===== src/rtl/stopwatch.sv =====
// -----------------------------------------------------------------------------
// stopwatch -- m.ss.t stopwatch driving a 4-digit multiplexed 7-segment display
//
// Counts tenths of a second while running (start/stop level controls) and
// scans the four BCD digits onto a shared active-low segment bus.
//
// Parameters
//   TICK_NS      clock cycles per 0.1 s tick (>= 2)
//   REFRESH_BITS width of the free-running scan counter (>= 2); each digit is
//                lit for 2^(REFRESH_BITS-2) cycles
//
// Ports
//   clk_i    in   1  clock, all state on rising edge
//   rst_i    in   1  asynchronous active-low reset
//   start_i  in   1  run request (level)
//   stop_i   in   1  halt request (level, dominates start_i)
//   an_o     out  4  digit anodes, active-low, bit 0 = rightmost (tenths)
//   sseg_o   out  7  segment cathodes {g,f,e,d,c,b,a}, active-low
//   dp_o     out  1  decimal point cathode, active-low
//
// Build option
//   STOPWATCH_LZ_BLANK_EN  when defined, the minutes digit is blanked
//                          (segments and dp off) while minutes == 0
// -----------------------------------------------------------------------------
`timescale 1ns/1ps

module stopwatch #(
  parameter int TICK_NS      = 10000000,
  parameter int REFRESH_BITS = 18
) (
  input  logic       clk_i,
  input  logic       rst_i,
  input  logic       start_i,
  input  logic       stop_i,
  output logic [3:0] an_o,
  output logic [6:0] sseg_o,
  output logic       dp_o
);

  localparam int TICK_W = $clog2(TICK_NS);
  localparam logic [TICK_W-1:0] TICK_LAST = TICK_W'(TICK_NS - 1);

  typedef enum logic [0:0] {
    ST_STOPPED = 1'b0,
    ST_RUNNING = 1'b1
  } run_state_e;

  run_state_e              state_r;
  run_state_e              state_next_s;
  logic                    running_s;

  logic [TICK_W-1:0]       tick_r;
  logic                    tick_wrap_s;

  logic [3:0]              tenths_r;
  logic [3:0]              secs_r;
  logic [3:0]              tens_r;
  logic [3:0]              mins_r;
  logic [3:0]              tenths_next_s;
  logic [3:0]              secs_next_s;
  logic [3:0]              tens_next_s;
  logic [3:0]              mins_next_s;

  logic [REFRESH_BITS-1:0] scan_r;
  logic [1:0]              sel_s;
  logic [3:0]              digit_s;
  logic                    blank_s;

  // BCD digit to active-low {g,f,e,d,c,b,a}; non-BCD codes show nothing
  function automatic logic [6:0] seg_decode(input logic [3:0] digit);
    logic [6:0] seg;
    case (digit)
      4'd0:    seg = 7'b1000000;
      4'd1:    seg = 7'b1111001;
      4'd2:    seg = 7'b0100100;
      4'd3:    seg = 7'b0110000;
      4'd4:    seg = 7'b0011001;
      4'd5:    seg = 7'b0010010;
      4'd6:    seg = 7'b0000010;
      4'd7:    seg = 7'b1111000;
      4'd8:    seg = 7'b0000000;
      4'd9:    seg = 7'b0010000;
      default: seg = 7'b1111111;
    endcase
    return seg;
  endfunction

  // Run/stop state register
  always_ff @(posedge clk_i or negedge rst_i) begin
    if (!rst_i) begin
      state_r <= ST_STOPPED;
    end else begin
      state_r <= state_next_s;
    end
  end

  // Run/stop next state: stop dominates start, otherwise hold
  always_comb begin
    state_next_s = state_r;
    if (stop_i) begin
      state_next_s = ST_STOPPED;
    end else if (start_i) begin
      state_next_s = ST_RUNNING;
    end else begin
      state_next_s = state_r;
    end
  end

  // Run/stop decoded output
  always_comb begin
    running_s = 1'b0;
    case (state_r)
      ST_RUNNING: running_s = 1'b1;
      ST_STOPPED: running_s = 1'b0;
      default:    running_s = 1'b0;
    endcase
  end

  assign tick_wrap_s = running_s && (tick_r == TICK_LAST);

  // Tenth-of-a-second prescaler; holds its partial count while stopped
  always_ff @(posedge clk_i or negedge rst_i) begin
    if (!rst_i) begin
      tick_r <= {TICK_W{1'b0}};
    end else if (tick_wrap_s) begin
      tick_r <= {TICK_W{1'b0}};
    end else if (running_s) begin
      tick_r <= tick_r + TICK_W'(1);
    end else begin
      tick_r <= tick_r;
    end
  end

  // Digit advance with the whole carry chain resolved in one edge;
  // 9.59.9 rolls over to 0.00.0
  always_comb begin
    tenths_next_s = tenths_r;
    secs_next_s   = secs_r;
    tens_next_s   = tens_r;
    mins_next_s   = mins_r;
    if (tick_wrap_s) begin
      if (tenths_r == 4'd9) begin
        tenths_next_s = 4'd0;
        if (secs_r == 4'd9) begin
          secs_next_s = 4'd0;
          if (tens_r == 4'd5) begin
            tens_next_s = 4'd0;
            if (mins_r == 4'd9) begin
              mins_next_s = 4'd0;
            end else begin
              mins_next_s = mins_r + 4'd1;
            end
          end else begin
            tens_next_s = tens_r + 4'd1;
          end
        end else begin
          secs_next_s = secs_r + 4'd1;
        end
      end else begin
        tenths_next_s = tenths_r + 4'd1;
      end
    end else begin
      tenths_next_s = tenths_r;
    end
  end

  // Digit registers
  always_ff @(posedge clk_i or negedge rst_i) begin
    if (!rst_i) begin
      tenths_r <= 4'd0;
      secs_r   <= 4'd0;
      tens_r   <= 4'd0;
      mins_r   <= 4'd0;
    end else begin
      tenths_r <= tenths_next_s;
      secs_r   <= secs_next_s;
      tens_r   <= tens_next_s;
      mins_r   <= mins_next_s;
    end
  end

  // Free-running display scan counter, independent of run state
  always_ff @(posedge clk_i or negedge rst_i) begin
    if (!rst_i) begin
      scan_r <= {REFRESH_BITS{1'b0}};
    end else begin
      scan_r <= scan_r + {{(REFRESH_BITS-1){1'b0}}, 1'b1};
    end
  end

  assign sel_s = scan_r[REFRESH_BITS-1 -: 2];

`ifdef STOPWATCH_LZ_BLANK_EN
  assign blank_s = (sel_s == 2'd3) && (mins_r == 4'd0);
`else
  assign blank_s = 1'b0;
`endif

  // Display mux: anode select, digit value and decimal point (after s and m)
  always_comb begin
    an_o    = 4'b1111;
    digit_s = 4'd0;
    dp_o    = 1'b1;
    case (sel_s)
      2'd0: begin
        an_o    = 4'b1110;
        digit_s = tenths_r;
        dp_o    = 1'b1;
      end
      2'd1: begin
        an_o    = 4'b1101;
        digit_s = secs_r;
        dp_o    = 1'b0;
      end
      2'd2: begin
        an_o    = 4'b1011;
        digit_s = tens_r;
        dp_o    = 1'b1;
      end
      2'd3: begin
        an_o    = 4'b0111;
        digit_s = mins_r;
        dp_o    = blank_s;
      end
      default: begin
        an_o    = 4'b1111;
        digit_s = 4'd0;
        dp_o    = 1'b1;
      end
    endcase
  end

  // Segment decode of the selected digit, forced dark when blanked
  always_comb begin
    sseg_o = 7'b1111111;
    if (blank_s) begin
      sseg_o = 7'b1111111;
    end else begin
      sseg_o = seg_decode(digit_s);
    end
  end

endmodule


===== config.mk =====
export PLATFORM = ihp-sg13g2
export DESIGN_NAME = stopwatch
export DESIGN_NICKNAME = d
export VERILOG_FILES = /design/src/rtl/stopwatch.sv
export SDC_FILE = /design/constraint.sdc
export NUM_CORES = 1
export LEC_CHECK = 0
export BUFFER_PORTS_ARGS = -buffer_cell sg13g2_buf_2
export CORE_ASPECT_RATIO = 1.25
export CORE_UTILIZATION = 60
export CTS_BUF_LIST = sg13g2_buf_16
export DETAILED_ROUTE_END_ITERATION = 10
export GPL_ROUTABILITY_DRIVEN = 0
export HOLD_SLACK_MARGIN = 0.06
export PLACE_DENSITY = 0.92
export RECOVER_POWER = 100
export SYNTH_ARGS = -nofsm -noshare
export SYNTH_HDL_FRONTEND = slang
export SYNTH_SLANG_ARGS = --single-unit

===== constraint.sdc =====
create_clock -name clk_i -period 1.9 [get_ports clk_i]
set_clock_uncertainty 0.2 [all_clocks]
set_input_delay 0.19 -clock clk_i [delete_from_list [all_inputs] [get_ports clk_i]]
set_output_delay 0.19 -clock clk_i [all_outputs]
set_load 0.01 [all_outputs]

==> results of run 1 <==
[registers in the layout (all words and copies together), names as in the netlist]
name / count
state_r: 1
tick_r: 24
tenths_r: 4
mins_r: 4
tens_r: 4
scan_r: 18
secs_r: 4
[worst max-delay path, stage by stage (launching register included)]
cell      delay (ns)
dfrbpq_1        0.27
mux4_1          0.35
nor2_2          0.14
nand2_1         0.10
o21ai_1         0.07
nand2b_1        0.07
buf_1           0.09
[cells in the final DEF (no fill, tap or decap), drive strengths merged, types with 10 or more instances in the layout]
cell    count
dfrbpq     59
buf        47
xnor2      37
nand2      27
inv        20
nand3      19
nor2       18
nand4      15
xor2       11
and2       11
nand2b     10
[where the power goes]
part	internal [uW]	switching [uW]	total (uW)
clock network	1290	446	1740
registers	1760	41.5	1800
logic	34.2	34.7	69.0
[through the flow]
step / setup WS [ns] / utilization [%] / std cells / cell area, sq um / hold slack, ns
5_1_grt: 0.0443 / 74.8 / 347 / 6520 / 0.0946
3_3_place_gp: 0.343 / 65.3 / 322 / 5690 / 0.0688
2_1_floorplan: 0.405 / - / 298 / 5510 / 0.0459
3_5_place_dp: 0.275 / 65.3 / 322 / 5690 / 0.0729
4_1_cts: 0.0995 / 75.0 / 347 / 6540 / 0.0798
6_report: 0.201 / 74.8 / 347 / 6520 / 0.0798
[cell type report]
type,instances,area (sq um)
timing repair buffer,33,272
multi-input combinational,218,2480
inverter,15,81.6
sequential,59,2890
fill,340,2200
clock buffer,17,771
clock inverter,5,27.2
[worst paths after layout]
kind | to | cells after the start | slack (ns)
max | sseg_o[0] | 6 | 0.20
min | scan_r[13]$_DFF_PN0_ | 1 | 0.08
max reg2reg | tens_r[3]$_DFFE_PN0P_ | 6 | 0.21
min reg2reg | scan_r[13]$_DFF_PN0_ | 1 | 0.08
max in group asynchronous | tenths_r[2]$_DFFE_PN0P_ | 4 | 0.53
min in group asynchronous | scan_r[2]$_DFF_PN0_ | 2 | 0.43
[repair_timing]
item                                   in CTS  in global routing
hold buffers                                3                  0
endpoints found under the hold margin       5                  0
gates resized for setup                     0                  1
setup endpoints to repair                   0                  2
[cells by family after synthesis]
| logic type | after synthesis | share of synthesized area [%] |
|---|---|---|
| and+or+nand+nor | 145 | 25.1 |
| DFF | 59 | 52.5 |
| xor gates and xnor gates | 48 | 12.6 |
| buffers and inverters | 21 | 2.60 |
| AOI/OAI and AO/OA | 16 | 2.80 |
| muxes | 9 | 4.41 |
[layer usage]
layer	share of wire (%)	wire length, um
Metal2	58	4550
Metal3	37	2930
Metal4	4.9	385
Metal5	0	0
==> impl_metrics.ini, run 1 <==
[run_status]
outcome = complete, but fails checks
violations = fanout limit

[global_routing]
grt_pass1_wl_um = 13700
gr-max-usage-layer = Metal2
grt_use_metal3_pct = 9.47
grt_max_degree = 17
grt_pass1_vias = 2210
antenna_found_initial = 0
use_metal2_pct = 20.7
grt.overflow.total = 0
grt_use_metal4_pct = 0
grtUsageTotal_pct = 7.23

[setup_path]
worstSetupStartpointType = register
critPathRequiredTime_ns = 1.51
startpoint = scan_r[16]$_DFF_PN0_
reg2reg_from = state_r$_DFFE_PN0P_
crit_type = register to output pin
cp_data_arrival_time_ns = 1.31
cp_max_fo = 6
cp-end-kind = output pin

[floorplanning]
pin_count = 16
design.core.area_sq_mm = 0.00872
nWellTaps = 0
die_h_um = 142
placementRows = 27
dieWidth_um = 121
dieArea_sq_mm = 0.0172
initial_core_util_pct = 63.2

[clock_tree]
cts_sinks = 59
clockRootBuffer = buf_16
cts_buffers = 17
cts_max_level = 4
clockBufferDepth = 2
cts_setup_buffers = 0
clock_latency_ns = 0.22
path_clk_slew_ns = 0.02
cts_tree = built

[sta]
finalCritPeriodShare_pct = 89.4
tightest_slew_ns = 0.315
timing.slew.headroom_pct = 87.4
setup_tns_ns = 0
slew_violations = 0
fmax_mhz = 589
drv_fanout = 1
final_hold_viol_count = 0
rsz0062_at_grt = no
fin_crit_ns = 1.70
finalSetupViolCount = 0

[power_and_ir_drop]
vdd_drop_max_mv = 5.98
p_leak_uw = 0.189
power.density_mw_per_mm2 = 553
design_power_total_uw = 3610

[yosys]
synth_area_sq_mm = 0.00551
yosysWarnings = 1
synth_top_cell_area_share_pct = 52.5
syn_area_per_cell_sq_um = 18.5
synth_cells = 298
synthFlopType = dfrbpq_1
synth_top_area_cell = dfrbpq_1
synthDistinctLibCells = 30
ys_seq_elements = 59
synth.area.top_cells = dfrbpq_1 (52%), xnor2_1 (9.7%), nand2_1 (3.4%)
seq_area_frac_synth_pct = 52.5
synthTopCellsByCount = dfrbpq_1 (59), xnor2_1 (37), nand2_1 (26)
synth.net_count = 302
yosysMostFrequentCell = dfrbpq_1

[routing]
wl_per_cell_um = 22.7
wirelength_um = 7870
ant_nets = 0
drc_errors = 0
vias = 2224
vias_per_cell = 6.41
first_pass_iters = 4
drt_iter0_drc = 184

[cells_and_area]
drive_gt1_share_pct = 6.92
area_delta_synth_final_pct = 18.3
antenna_cells = 0
nets = 348

[job]
drv_cap = 0

[worst_hold_path]
hold_path_class = register to register
min_from = scan_r[13]$_DFF_PN0_

[placed_design]
port_buffers = 15
hpwl_um = 5800
(Power assumes the default switching activity.)
==> inputs of run 2 (changes only) <==
- CORE_MARGIN: default -> 20
==> impl_metrics.ini, run 2 (synthesis results as in run 1) <==
[floorplanning]
die_h_um = 147
design.core.area_sq_mm = 0.00872
placementRows = 27
initial_core_util_pct = 63.2
dieArea_sq_mm = 0.0185
nWellTaps = 0
pin_count = 16
dieWidth_um = 126

[clock_tree]
cts_tree = built
clockBufferDepth = 2
cts_resized = 0
clockRootBuffer = buf_16
cts_setup_buffers = 0
clock_latency_ns = 0.21
cts_max_level = 4
cts_sinks = 59
path_clk_slew_ns = 0.02
cts_hold_buf = 3
cts_buffers = 17

[global_routing]
grt_max_degree = 17
grtUsageTotal_pct = 7.14
antenna_found_initial = 0
grt.overflow.total = 0
grt_pass1_vias = 2197
grt_pass1_wl_um = 14400

[sta]
tightest_slew_ns = 0.336
drv_fanout = 1
rsz0062_at_grt = no
finalCritPeriodShare_pct = 94.1
final_hold_viol_count = 0
setup_tns_ns = 0
finalSetupViolCount = 0
fin_crit_ns = 1.79
timing.slew.headroom_pct = 86.6
fmax_mhz = 560
slew_violations = 0

[setup_path]
cp-end-kind = output pin
worstSetupStartpointType = register
cp_data_arrival_time_ns = 1.40
cp_max_fo = 7
crit_type = register to output pin
critPathRequiredTime_ns = 1.51

[placed_design]
port_buffers = 15
dp_cells = 323
hpwl_um = 6050

[cells_and_area]
antenna_cells = 0
nets = 349
area_delta_synth_final_pct = 18.3
final_cell_mix = dfrbpq_1 (59), xnor2_1 (37), buf_1 (28), nand2_1 (27), inv_1 (20)
largest_reg_flops = 24
fillCellCount = 360
regMostFlops = tick_r
layout_commonest_cell = dfrbpq_1
top_regs = tick_r (24), scan_r (18)
drive_gt1_share_pct = 6.32
finalNonFillerCells = 348

[run_status]
outcome = complete, but fails checks
violations = fanout limit

[worst_hold_path]
hold_path_class = register to register

[power_and_ir_drop]
power.density_mw_per_mm2 = 554
vdd_drop_max_mv = 7.54
p_leak_uw = 0.185

[routing]
drc_errors = 0
vias = 2298
drt_iter0_drc = 192
ant_nets = 0
wirelength_um = 9020
wl_per_cell_um = 25.9
first_pass_iters = 4
vias_per_cell = 6.60

[job]
drv_cap = 0
## run 2: changes by cell type in the layout (fill, tap and decap cells not counted), sizes merged
cell  previous run  this run
buf             47        48
## run 2: stage by stage
stage	util, %	setup WS, ns	total power (uW)	hold slack, ns	cell area [sq um]
6_report	74.8	0.113	3610	0.0733	6520
2_1_floorplan	-	0.405	1840	0.0459	5510
5_1_grt	74.8	0.0130	3690	0.0880	6520
3_5_place_dp	65.4	0.298	1870	0.0719	5700
3_3_place_gp	65.4	0.341	1870	0.0693	5700
4_1_cts	75.1	0.111	3620	0.0779	6550
## run 2: worst paths after layout
| kind | depth (start not counted) | end | startpoint | slack, ns |
|---|---|---|---|---|
| hold reg to reg | 1 | scan_r[12]$_DFF_PN0_ | scan_r[12]$_DFF_PN0_ | 0.07 |
| min in group asynchronous | 2 | tick_r[16]$_DFFE_PN0P_ | rst_i | 0.41 |
| hold / removal | 1 | scan_r[12]$_DFF_PN0_ | scan_r[12]$_DFF_PN0_ | 0.07 |
| setup reg to reg | 6 | mins_r[0]$_DFFE_PN0P_ | state_r$_DFFE_PN0P_ | 0.18 |
| setup / recovery | 6 | sseg_o[0] | scan_r[16]$_DFF_PN0_ | 0.11 |
| max in group asynchronous | 4 | mins_r[2]$_DFFE_PN0P_ | rst_i | 0.57 |
## run 2: power breakdown
part	internal, uW	total, uW	switching (uW)
Combinational	34.5	66.4	31.9
Clock	1290	1750	454
Sequential	1760	1800	40.0
Total	3090	3610	526
## run 2: per-layer routing
layer   GRT usage (%)  vias up  wire length, um
Metal1              -     1180                -
Metal2           20.7     1053             5430
Metal3           9.26       65             3210
Metal4          0.102        0              378
Metal5              0        -                0
## run 2: area by class of cell
class                   count  area (sq um)  area share, %
inverters                  15          81.6           1.25
repair buffers             34           279           4.28
clock buffers              17           771           11.8
clock inverters             5          27.2          0.417
multi-input cells         218          2470           37.9
flip-flops and latches     59          2890           44.3
## run 2: worst max-delay path, stage by stage, from the launching register on
cell and delay [ns]:
dfrbpq_1 0.28, mux4_1 0.35, nor2_1 0.21, nand2_1 0.10, o21ai_1 0.07, nand2b_1 0.08, buf_1 0.09
